--- src/rtl/cpu_types_pkg.sv ---
// cpu_types_pkg: shared ALU opcode and entry-sequencer types
package cpu_types_pkg;
  typedef enum logic [3:0] {
    ALU_AND = 4'h0,
    ALU_OR  = 4'h1,
    ALU_ADD = 4'h2,
    ALU_SUB = 4'h6,
    ALU_SLT = 4'h7,
    ALU_NOR = 4'hC
  } aluop_t;
  typedef enum logic [2:0] {
    ENTER_A  = 3'd0,
    ENTER_B  = 3'd1,
    ENTER_OP = 3'd2,
    EXEC     = 3'd3,
    SHOW     = 3'd4
  } entry_state_t;
  function automatic logic [31:0] sext_operand(input logic [16:0] s);
    return {{16{s[16]}}, s[15:0]};
  endfunction
endpackage

--- src/rtl/key_debounce.sv ---
// key_debounce: synchronize and debounce one active-low key, pulse on press
module key_debounce #(
  parameter int SYNC_STAGES     = 2,
  parameter int DEBOUNCE_CYCLES = 250000
) (
  input  logic clk,
  input  logic rst,
  input  logic key_n,
  output logic press
);
  localparam int CW = $clog2(DEBOUNCE_CYCLES + 1);
  logic [SYNC_STAGES-1:0] sync;
  logic [CW-1:0] cnt;
  logic stable;
  logic differ;
  logic flip;
  assign differ = sync[SYNC_STAGES-1] != stable;
  assign flip = differ && cnt == CW'(DEBOUNCE_CYCLES - 1);
  always_ff @(posedge clk) begin
    if (rst) begin
      sync <= '1;
      cnt <= '0;
      stable <= 1'b1;
      press <= 1'b0;
    end else begin
      sync <= {sync[SYNC_STAGES-2:0], key_n};
      cnt <= (differ && !flip) ? cnt + 1'b1 : '0;
      stable <= flip ? ~stable : stable;
      press <= flip && stable;
    end
  end
endmodule

--- src/rtl/alu_entry_ctrl.sv ---
// alu_entry_ctrl: debounced A/B/opcode entry sequencer with ALU result capture
module alu_entry_ctrl
  import cpu_types_pkg::*;
#(
  parameter int DEBOUNCE_CYCLES = 250000,
  parameter int SYNC_STAGES     = 2
) (
  input  logic        CLK,
  input  logic        RST,
  input  logic [3:0]  key_n,
  input  logic [16:0] sw,
  input  logic [31:0] alu_o_in,
  input  logic [2:0]  alu_nvz_in,
  output aluop_t      alu_op,
  output logic [31:0] alu_a,
  output logic [31:0] alu_b,
  output logic [31:0] result,
  output logic [2:0]  flags,
  output logic [1:0]  stage,
  output logic        done
);
  logic [3:0] press;
  logic unused_key2;
  entry_state_t state;
  for (genvar k = 0; k < 4; k++) begin : g_key
    key_debounce #(
      .SYNC_STAGES(SYNC_STAGES),
      .DEBOUNCE_CYCLES(DEBOUNCE_CYCLES)
    ) u_key (
      .clk(CLK),
      .rst(RST),
      .key_n(key_n[k]),
      .press(press[k])
    );
  end
  assign unused_key2 = press[2];
  always_comb begin
    stage = state == SHOW ? 2'd3 :
            (state == ENTER_OP || state == EXEC) ? 2'd2 :
            state == ENTER_B ? 2'd1 : 2'd0;
  end
  always_ff @(posedge CLK) begin
    if (RST || press[3]) begin
      state <= ENTER_A;
      alu_op <= aluop_t'(4'h0);
      alu_a <= '0;
      alu_b <= '0;
      result <= '0;
      flags <= '0;
      done <= 1'b0;
    end else begin
      case (state)
        ENTER_A: if (press[0]) begin
          alu_a <= sext_operand(sw);
          state <= ENTER_B;
        end
        ENTER_B: if (press[0]) begin
          alu_b <= sext_operand(sw);
          state <= ENTER_OP;
        end else if (press[1]) state <= ENTER_A;
        ENTER_OP: if (press[0]) begin
          alu_op <= aluop_t'(sw[3:0]);
          state <= EXEC;
        end else if (press[1]) state <= ENTER_B;
        EXEC: begin
          result <= alu_o_in;
          flags <= alu_nvz_in;
          done <= 1'b1;
          state <= SHOW;
        end
        SHOW: if (press[0]) begin
          done <= 1'b0;
          state <= ENTER_A;
        end else if (press[1]) begin
          done <= 1'b0;
          state <= ENTER_OP;
        end
        default: state <= ENTER_A;
      endcase
    end
  end
endmodule

--- config.mk ---
export PLATFORM = ihp-sg13g2
export DESIGN_NAME = alu_entry_ctrl
export DESIGN_NICKNAME = d
export VERILOG_FILES = /design/src/rtl/cpu_types_pkg.sv /design/src/rtl/key_debounce.sv /design/src/rtl/alu_entry_ctrl.sv
export SDC_FILE = /design/constraint.sdc
export NUM_CORES = 1
export LEC_CHECK = 0
export BUFFER_PORTS_ARGS = -buffer_cell sg13g2_buf_2
export CORE_UTILIZATION = 55
export DETAILED_ROUTE_END_ITERATION = 12
export HOLD_SLACK_MARGIN = 0.02
export PLACE_DENSITY_LB_ADDON = 0.1
export RECOVER_POWER = 25
export SLEW_MARGIN = 10
export SYNTH_ARGS = -nofsm -noshare
export SYNTH_HDL_FRONTEND = slang
export SYNTH_HIERARCHICAL = 1
export SYNTH_SLANG_ARGS = --single-unit
--- constraint.sdc ---
create_clock -name CLK -period 3.4 [get_ports CLK]
set_input_delay 0.68 -clock CLK [delete_from_list [all_inputs] [get_ports CLK]]
set_output_delay 0.68 -clock CLK [all_outputs]
set_load 0.01 [all_outputs]
### Word level (Yosys, flattened, before mapping)

Index checks and enable logic that the tools add are counted.

* mux-type cells: 14
* eq/ne operators: 14
* reduce and logical (&&, ||, !) cells: 24
* bitwise gates (word level): 6
* add/subtract/negate cells: 3

Operators with widths (number)
* adder 18 x 1 -> 18 bit (second input constant): 3
* == test 18 bit (second input constant): 3
* two-way mux 3 bit: 7
* case mux 3 bit (5 select lines): 1
* logical AND 1 bit: 9
* != test 3 x 1 -> 1 bit (second input constant): 3
* AND reduction 2 bit: 4
* == test 3 x 2 -> 1 bit (second input constant): 2
* inverter 1 bit: 6
* OR reduction 2 bit: 3
* two-way mux 2 bit: 2
* AND reduction 4 bit: 1
* == test 3 x 1 -> 1 bit (second input constant): 1
* == test 3 bit (second input constant): 1
* zero test 1 bit: 3
* zero test 3 bit: 1
* two-way mux 1 bit: 3
* != test 1 bit: 3
* logical OR 1 bit: 2
* != test 2 x 1 -> 1 bit (second input constant): 1
* case mux 1 bit (2 select lines): 1
* nonzero test 2 bit: 1

* register bits after elaboration: 143
* input port bits: 58
* output and inout port bits: 106
* word-level logic and storage cells: 80

### Longest topological paths before layout

Gate-level depths: netlist (run 1).

* depth after elaboration: 6
* depth in mapped cells: 6
* mapped depth without buffers: 4

### By module

The synthesis (run 1) kept the hierarchy.

By module, submodules not included
* alu_entry_ctrl: area an instance 7210.4 um^2, cells an instance 401, times used 1, seq. area each 3772.1 um^2
* key_debounce: area an instance 1954.1 um^2, cells an instance 108, times used 3, seq. area each 1077.8 um^2

### Worst setup path before layout (run 1)

OpenSTA, ideal clock, no wires.

* path type: reg-to-output
* from: register state[2]
* to: output port stage[0]
* arrival: 0.655 ns
* stages on the path, launching flop included: 6
* buffers on the path: 3
* setup slack: 2.065 ns
* required time: 2.720 ns
* cell sequence: dfrbpq_1 > buf_16 > nand2b_2 > buf_8 > buf_16 > a21oi_1

* word-level cells in the longest chain between the ends: 4
* elaborated cells between the ends (all ways): 8
* those cells by class: eq/ne (4); mux (3); reduce/logical (1)

RTL lines
* from (decl): line alu_entry_ctrl.sv:24 `entry_state_t state;`
* from (signal assigned): line alu_entry_ctrl.sv:44 `state <= ENTER_A;`
* from (signal assigned): line alu_entry_ctrl.sv:55 `state <= ENTER_B;`
* from (signal assigned): line alu_entry_ctrl.sv:59 `state <= ENTER_OP;`
* == test 3 x 1 -> 1 bit or == test 3 x 2 -> 1 bit (tied branches): line alu_entry_ctrl.sv:40, alu_entry_ctrl.sv:39
* two-way mux 1 bit or logical OR 1 bit (tied branches): line alu_entry_ctrl.sv:40, alu_entry_ctrl.sv:39
* two-way mux 2 bit: line alu_entry_ctrl.sv:39 `(state == ENTER_OP || state == EXEC) ? 2'd2 :`
* two-way mux 2 bit (*): line alu_entry_ctrl.sv:38 `stage = state == SHOW ? 2'd3 :`
* to (decl): line alu_entry_ctrl.sv:19 `output logic [1:0] stage,`

Every way passes the cells marked *; elsewhere a longest branch is shown, timed or not.

### Final worst setup path (run 1)

* from: register state[0]
* to: output port stage[1]

* word-level cells in the longest chain between the ends: 4
* elaborated cells between the ends (all ways): 6
* those cells by class: eq/ne (3); mux (2); reduce/logical (1)

RTL lines (line)
* == test 3 x 2 -> 1 bit: alu_entry_ctrl.sv:39
* logical OR 1 bit: alu_entry_ctrl.sv:39
* two-way mux 2 bit: alu_entry_ctrl.sv:39
* two-way mux 2 bit (*): alu_entry_ctrl.sv:38

Marked as above.

==> metrics, run 1 <==
failing checks max-fanout violations; first-pass GRT wire length a little under 40 mm; Final Cycle Share 0.531; Inserted Diodes 0; Cell Area, Synth around 13,000 um2; Setup violations, final 0; share of cells above drive strength 1 0.215; Distinct cells, synth 31; CP max FO 8; r2r endpoint alu_b[11]; hold bufs inserted after CTS 0; Port Buffers around 160; fin. max-slew vios 0; Initial Utilization 0.563; cells after synthesis 725; outcome finished, violations left; LEAKAGE ~520 nW; Critical Path End stage[1]; R2R depth 8; final instance area 16,400 um2; Tap Count 0; RSZ-0062 raised after global routing false; CTS root buf buf_8; largest net degree at the start of global routing 17; grt peak-use layer Metal2; commonest non-fill, non-tap cell in the layout buf_2; CP peak stage delay 230 ps; core footprint between 20,000 and 25,000 um2; slew margin rel. 0.857; Final Critical Period roughly 1800 ps; Metal2 Use GR 0.250; CTS buffer count just under 50; clk sinks ~140; Metal4 usage 0.000999; All-Layer GR Usage 0.0936; placed cell areas 14,800 um2; CTS max path bufs 3; CTS-repair resized insts 0; CTS tree built; commonest non-fill, non-tap cells in the layout buf_2, dfrbpq_1, tiehi, nand3_1, a21oi_1; Top FF cell, synth dfrbpq_1; nets 1,117; PD cells around 270 nW/um2; DIE HEIGHT approximately 190 um; Detailed Routing Iterations Pass 1 4; VDD IR-drop max between 5000 and 6000 uV; Max Cap Viol 0; H-tree depth 5; worst path cell trace buf_1, nor2_1, mux2_2, buf_2; reg-to-reg setup timing slack 1830 ps; pins over their fanout limit 1; row count 40; remaining antenna violation count 0; Mapped Avg Cell Area between 15 and 20 um2; Worst Setup End Kind primary output; crit path DAT around 1100 ps; WL/cell between 20 and 25 um; via count a little under 6,000; Hold Path Class flip-flop to flip-flop; Post-CTS Setup Inserts 0; Fmax 554 MHz; CP max stage cell dfrbpq_1; type of origin of the critical path flip-flop; beginning of the critical path state[0]; Least-Margin Pin Slew roughly 360 ps; vias in the first global route between 6,000 and 7,000; vias per cell approximately 5.5; Hold WS 280 ps; CP required between 2000 and 3000 ps; initial antenna violation count 0; Worst-path clk slew 20 ps; Post-DP HPWL 19.1 mm; DIE AREA about 36,000 um2; Clock Skew 5.54 ps; Ys Warns 6; drc violations 0; Post-Route Setup TNS 0 ps; DRT Wirelength approximately 25 mm; number of synthesized register bits about 140; r2r startpoint state[2]; 1st-iter DRT viols ~330; GR Util Metal3 0.136; WS Path Type flip-flop to primary output; latest clock arrival within the worst-skew pair approximately 370 ps; routability cong. 0.579; Layout area overhead 25.2%; sequential share of the synthesized area 0.536; # IOs 164; final hold violations 0; grt total ovfl 0; Die Wd between 150 and 200 um
[per-layer routing]
layer   wire length [um]  vias up
Metal1                 -     3131
Metal2             14000     2658
Metal3             10400      118
Metal4               524        0
Metal5                 0        -
[flip-flops by register name, indices dropped and copies added, names as in the netlist, 3 cells and up]
| name | count |
|---|---|
| g_key.u_key/cnt | 54 |
| result | 32 |
| flags | 3 |
| state | 3 |
| g_key.u_key/sync | 6 |
| alu_op | 4 |
| g_key.u_key/press | 3 |
| alu_a | 17 |
| g_key.u_key/stable | 3 |
| alu_b | 17 |
[critical path: cells and delay by family, from the launching register on]
kind	cells	cell delay, ps
flops	1	230
simple gates	1	100
mux	1	140
buf+inv	2	290
[power by group]
group          internal (mW)  switching [mW]
combinational         0.0226          0.0427
sequential              2.27         0.00165
clock                   1.41           0.610
total                   3.70           0.654
[through the flow]
step | std cells | setup WS (ps) | utilization | total power [mW]
after floorplan | 864 | 2060 | - | 2.32
after global placement | 1008 | 1620 | 0.638 | 2.35
after detailed placement | 1008 | 1580 | 0.638 | 2.35
after CTS | 1072 | 1560 | 0.706 | 4.37
after global routing | 1072 | 1490 | 0.705 | 4.47
final | 1072 | 1590 | 0.705 | 4.36
[how the worst min path moves through the flow]
stage,from,slack [ps],to,cells past startpoint
detailed placement,g_key[3].u_key/sync[0],270,g_key[3].u_key/sync[1],1
global route,g_key[0].u_key/sync[0],300,g_key[0].u_key/sync[1],1
CTS,g_key[3].u_key/sync[0],280,g_key[3].u_key/sync[1],1
global placement,g_key[1].u_key/sync[0],270,g_key[1].u_key/sync[1],1
finish,g_key[3].u_key/sync[0],280,g_key[3].u_key/sync[1],1
floorplan,g_key[0].u_key/sync[0],270,g_key[0].u_key/sync[1],1
[cell type report]
type	instances	area (um2)
clock buffer	49	1500
clock inverter	15	81.6
fill	1109	6850
inverter	15	81.6
multi-input combinational	486	4790
sequential	143	7010
tie	143	1040
timing repair buffer	221	1880
[cells by family after synthesis]
family	after synthesis	synth area share
xor gates and xnor gates	48	0.0533
DFF	143	0.536
AOI/OAI and AO/OA	138	0.0959
buffers and inverters	92	0.0948
muxes	1	0.00153
other	4	0.00222
and+or+nand+nor	299	0.216
[cells in the mapped netlist, types with 7 or more instances]
cell type / count / share of area
a21oi_1: 85 / 0.059
buf_1: 41 / 0.023
buf_16: 7 / 0.024
buf_8: 17 / 0.031
dfrbpq_1: 143 / 0.54
inv_1: 15 / 0.0062
nand2_1: 19 / 0.011
nand2_2: 29 / 0.024
nand2b_1: 10 / 0.0069
nand3_1: 88 / 0.061
nand4_1: 20 / 0.017
nor2_1: 57 / 0.032
nor2b_1: 9 / 0.0062
nor3_1: 9 / 0.0062
nor4_1: 18 / 0.015
o21ai_1: 52 / 0.036
or2_1: 10 / 0.0069
or3_1: 9 / 0.0087
or4_1: 9 / 0.010
xnor2_1: 33 / 0.037
xor2_1: 15 / 0.017
Note: power is estimated with default switching activity, not from simulation.
==> run 2, diff against run 1 <==
CORE_UTILIZATION = 50   (was 55)
clock period = 1.6 ns   (was 3.4 ns; I/O delays follow)
==> run 2 against run 1 <==
Worst setup slack lost 1400 ps. Die area grew 8.1%. Design area grew 0.57%. The run still ends with max-fanout violations unresolved. Critical endpoint unchanged.
==> metrics, run 2 (same netlist as run 1, synthesis figures left out) <==
Metal4 usage 0 (-0.000999); slew margin rel. 0.894 (+0.0365); vias per cell 5.31 (-3.7%); # fillers 1,327 (+20%); remaining antenna violation count 0 (unchanged); Setup WS pre-CTS 344 ps (-1240 ps); pins over their fanout limit 1 (unchanged); drc violations 0 (unchanged); final instance area 16,500 um2 (+0.57%); Detailed Routing Iterations Pass 1 4 (unchanged); CP required 1280 ps (-1440 ps); 1st-iter DRT viols 271 (-19%); via count 5,770 (-2.3%); r2r startpoint g_key[1].u_key/cnt[2]; Fmax 694 MHz; outcome finished, violations left; LEAKAGE 660 nW (+27%); nets 1,132 (+1.3%); Tap Count 0 (unchanged); All-Layer GR Usage 0.0834 (-0.0103); RSZ-0062 raised after global routing false; CTS max path bufs 3 (unchanged); reg-to-reg setup timing slack 330 ps (-1500 ps); vias in the first global route 5,962 (-1.0%); Layout area overhead 26.0%; largest net degree at the start of global routing 17 (unchanged); WL/cell 21.9 um (-5.7%); grt total ovfl 0 (unchanged); row count 42 (+5.0%); crit path DAT 1120 ps (about the same); grt peak-use layer Metal2; Routed Metal4 length 311 um (-41%); Post-CTS Setup Inserts 0 (unchanged); final hold violations 0 (unchanged); Metal3 WL post-DR 10.7 mm (+2.7%); PD cells 562 nW/um2 (+110%); Die Wd 197 um (+4.0%); Hold WS 116 ps (-163 ps); routability cong. 0.539 (-6.8%); setup ws final 160 ps (-1430 ps); R2R depth 5 (-3); total power 9.25 mW (+110%); CTS tree built; first-pass GRT wire length 38.2 mm (-3.0%); latest clock arrival within the worst-skew pair 370 ps (about the same); Final Critical Period between 1000 and 1500 ps; placed cell areas 15,000 um2 (+0.87%); Port Buffers 162 (unchanged); Worst-path clk slew 20 ps (about the same); Finished Layout Cells 1,087 (+1.4%); # IOs 164 (unchanged); Hold Path Class input pin to flip-flop; WS Path Type flip-flop to primary output; VDD IR-drop max 22,000 uV (+320%); Largest Register g_key.u_key/cnt; Critical Path End stage[1]; Initial Utilization 0.511 (-0.0523); fin util 0.643 (-0.0619); H-tree depth 5 (unchanged); Metal2 Wirelength 12.8 mm (-8.2%); initial antenna violation count 0 (unchanged); Post-DP HPWL 18.3 mm (-4.2%); Post-Route Setup TNS 0 ps (unchanged); core footprint 25,600 um2 (+10%); commonest non-fill, non-tap cells in the layout dfrbpq_1, tiehi, buf_2, buf_1, nand3_1; Metal2 Use GR 0.209 (-0.0418); type of origin of the critical path flip-flop; DRT Wirelength 23.8 mm (-4.3%); CTS buffer count 49 (unchanged); DIE AREA 38,700 um2 (+8.1%); Clock Skew 5.13 ps (-0.415 ps); Setup violations, final 0 (unchanged); share of cells above drive strength 1 0.192 (-0.0223); Final Cycle Share 0.900; failing checks max-fanout violations; DP Cell Count 1,023 (+1.5%); CP max FO 8 (unchanged); hold bufs inserted after CTS 0 (unchanged); DIE HEIGHT 197 um (+4.0%); fin. max-slew vios 0 (unchanged); GR Util Metal3 0.133 (-0.00346); max reg flops 54 (unchanged); Least-Margin Pin Slew 266 ps (-91.5 ps); beginning of the critical path state[0]; Worst Setup End Kind primary output; r2r endpoint g_key[1].u_key/cnt[12]; CTS root buf buf_8; Max Cap Viol 0 (unchanged); Largest regs g_key.u_key/cnt: 54 flops, result: 32 flops; clk sinks 143 (unchanged); Inserted Diodes 0 (unchanged); CTS-repair resized insts 0 (unchanged)
run 2: critical path, cell delays in order (launching register included):
cell and delay [ps]:
dfrbpq_1 230, buf_1 180, nor2_1 100, mux2_2 140
buf_2 100
run 2: report_power, final:
part / total, mW / internal [mW] / switching [mW]
sequential: 4.83 / 4.83 / 0.00353
clock: 4.28 / 2.99 / 1.29
combinational: 0.138 / 0.0499 / 0.0884
total: 9.25 / 7.87 / 1.38
run 2: layer usage:
metal,share of wire,vias up
Metal5,0,-
Metal4,0.013,0
Metal3,0.45,65
Metal2,0.54,2546
Metal1,-,3159
run 2: final cells by class:
type | count | area (um2) | area share
multi-input cells | 486 | 4800 | 0.291
clock inverters | 15 | 81.6 | 0.00496
clock buffers | 49 | 1500 | 0.0913
inverters | 15 | 81.6 | 0.00496
flip-flops and latches | 143 | 7010 | 0.425
tie cells | 143 | 1040 | 0.0630
repair buffers | 236 | 1960 | 0.119
run 2: worst min-delay path by stage:
stage | start | slack [ps] | to | cells after the start
after global routing | key_n[0] | 90 | g_key[0].u_key/sync[0] | 2
after global placement | g_key[1].u_key/sync[0] | 270 | g_key[1].u_key/sync[1] | 1
after detailed placement | g_key[0].u_key/sync[0] | 280 | g_key[0].u_key/sync[1] | 1
final | key_n[1] | 120 | g_key[1].u_key/sync[0] | 2
after floorplan | g_key[0].u_key/sync[0] | 270 | g_key[0].u_key/sync[1] | 1
after CTS | key_n[1] | 90 | g_key[1].u_key/sync[0] | 2
==> run 3, diff against run 2 <==
SYNTH_HIERARCHICAL = not set   (was 1)
==> run 3 against run 2 <==
The flow still finishes with violations (max-fanout violations). Fmax grew 10%. Sequential share of layout area grew 0.50 points. Sequential power is essentially flat. Critical endpoint is now g_key[3].u_key.cnt[16].
==> metrics, run 3 <==
cells after synthesis 732 (+0.97%); All-Layer GR Usage 0.0821 (-0.00126); CTS buffer count 49 (unchanged); number of synthesized register bits 143 (unchanged); Hold Path Class input pin to flip-flop; Synth top area share 0.554 (+0.0185); Setup violations, final 0 (unchanged); Final Cycle Share 0.817 (-0.0837); vias in the first global route 5,745 (-3.6%); DRT Wirelength 23.0 mm (-3.3%); commonest non-fill, non-tap cell in the layout nand2_1; CP Buf/Inv Count 2 (unchanged); Post-Route Setup TNS 0 ps (unchanged); core footprint 24,500 um2 (-4.1%); Ys Warns 1 (-5); Post-DP HPWL 17.5 mm (-4.2%); RSZ-0062 raised after global routing false; 1st-iter DRT viols 252 (-7.0%); remaining antenna violation count 0 (unchanged); CTS root buf buf_8; type of origin of the critical path flip-flop; outcome finished, violations left; final hold violations 0 (unchanged); CP required 1830 ps (+550 ps); initial antenna violation count 0 (unchanged); latest clock arrival within the worst-skew pair 370 ps (about the same); CTS tree built; # IOs 164 (unchanged); Metal2 Use GR 0.209 (+0.000605); Final Critical Period 1310 ps (-134 ps); total power 9.25 mW (about the same); Worst-path clk slew 20 ps (about the same); CP peak stage delay 230 ps (about the same); max reg flops 54 (unchanged); LEAKAGE 606 nW (-8.2%); crit path DAT 1540 ps (+420 ps); crit-path leading delay family simple AND/OR/NAND/NOR gates; routability cong. 0.447 (-17%); first-pass GRT wire length 36.0 mm (-5.8%); Post-CTS Setup Inserts 0 (unchanged); Max Cap Viol 0 (unchanged); WS Path Type flip-flop to flip-flop; Tap Count 0 (unchanged); top cell type by total area after synthesis dfrbpq_1; DIE HEIGHT 194 um (-1.4%); Detailed Routing Iterations Pass 1 4 (unchanged); Die Wd 194 um (-1.4%); synth top area cells dfrbpq_1, nand2_1, a21oi_1; VDD IR-drop max 8820 uV (-60%); share of cells above drive strength 1 0.166 (-0.0259); grt total ovfl 0 (unchanged); Port Buffers 162 (unchanged); sequential share of the synthesized area 0.554 (+0.0185); slew margin rel. 0.835 (-0.0593); most frequent cells after synthesis nand2_1, dfrbpq_1, a21oi_1, nor3_1, buf_1; CTS-repair resized insts 0 (unchanged); vias per cell 5.14 (-3.2%); grt peak-use layer Metal2; pins over their fanout limit 1 (unchanged); row count 41 (-2.4%); WL/cell 21.4 um (-2.3%); PD cells 568 nW/um2 (+1.1%); Least-Margin Pin Slew 414 ps (+149 ps); worst path cell trace nand4_1, buf_1, buf_1, nor3_1, a21oi_1, nor4_1; via count 5,528 (-4.2%); H-tree depth 5 (unchanged); Largest Register g_key.u_key.cnt; clk sinks 143 (unchanged); GR Util Metal3 0.128 (-0.00540); Crit path top cell by count buf_1; Distinct cells, synth 33 (+6.5%); setup ws final 294 ps (+134 ps); Inserted Diodes 0 (unchanged); largest net degree at the start of global routing 17 (unchanged); DIE AREA 37,600 um2 (-2.8%); CTS max path bufs 3 (unchanged); fin. max-slew vios 0 (unchanged); Top FF cell, synth dfrbpq_1; failing checks max-fanout violations; Clock Skew 5.71 ps (+0.587 ps); CP max stage cell dfrbpq_1; nets 1,121 (-0.97%); Setup WS pre-CTS 298 ps (-46.3 ps); Initial Utilization 0.515 (+0.00415); Layout area overhead 28.8%; Metal4 usage 0 (unchanged); Fmax 765 MHz (+10%); hold bufs inserted after CTS 0 (unchanged); CP max FO 7 (-1); top-count cell post-synth nand2_1; Worst Setup End Kind flip-flop; Largest regs g_key.u_key.cnt: 54 flops, result: 32 flops; drc violations 0 (unchanged); Cell Area, Synth 12,600 um2 (-3.3%); commonest non-fill, non-tap cells in the layout nand2_1, dfrbpq_1, tiehi, buf_2, buf_1; Mapped Avg Cell Area 17.3 um2 (-4.3%)
==> run 3: routing by layer <==
metal | part of all wire | wire length [um]
Metal2 | 0.55 | 12700
Metal3 | 0.44 | 10100
Metal4 | 0.0097 | 224
Metal5 | 0.00026 | 6
==> run 3: layout make-up <==
| type | count | area (um2) |
|---|---|---|
| fill | 1220 | 8270 |
| sequential | 143 | 7010 |
| multi-input combinational | 485 | 4680 |
| timing repair buffer | 225 | 1880 |
| clock buffer | 49 | 1500 |
| tie | 143 | 1040 |
| inverter | 16 | 87.1 |
| clock inverter | 15 | 81.6 |
==> run 3: logic make-up after synthesis <==
group / after synthesis / synth area share
compound gates: 83 / 0.0605
xor+xnor: 48 / 0.0551
buf+inv: 103 / 0.0735
flops: 143 / 0.554
mux: 7 / 0.0101
other cells: 1 / 0.000574
simple gates: 347 / 0.246
==> run 3: worst register-to-register path: cells and delay by family, from the launching register on <==
family	cells	stage delay (ps)
AND/OR/NAND/NOR	3	500
buffers and inverters	2	310
flip-flops	1	230
AO/OA/AOI/OAI	1	110
==> run 3: path summary, 6_finish.rpt <==
path         cells past startpoint                     end                   start  slack [ps]
max                              6  g_key[3].u_key.cnt[16]   g_key[3].u_key.cnt[0]         290
min                              2  g_key[0].u_key.sync[0]                key_n[0]         120
max reg2reg                      6  g_key[3].u_key.cnt[16]   g_key[3].u_key.cnt[0]         290
min reg2reg                      1  g_key[3].u_key.sync[1]  g_key[3].u_key.sync[0]         280
==> run 3: metrics by stage <==
| stage | cell area [um2] | util | hold slack (ps) | std cells |
|---|---|---|---|---|
| finish | 16300 | 0.663 | 119 | 1076 |
| floorplan | 13700 | - | 266 | 874 |
| CTS | 16400 | 0.667 | 79.3 | 1076 |
| detailed placement | 14800 | 0.602 | 270 | 1012 |
| global route | 16300 | 0.663 | 92.0 | 1076 |
| global placement | 14800 | 0.602 | 269 | 1012 |
==> run 3: report_power, final <==
group | internal (mW) | switching (mW)
Sequential | 4.83 | 0.00384
Combinational | 0.0469 | 0.0844
Clock | 2.99 | 1.29
Total | 7.86 | 1.38
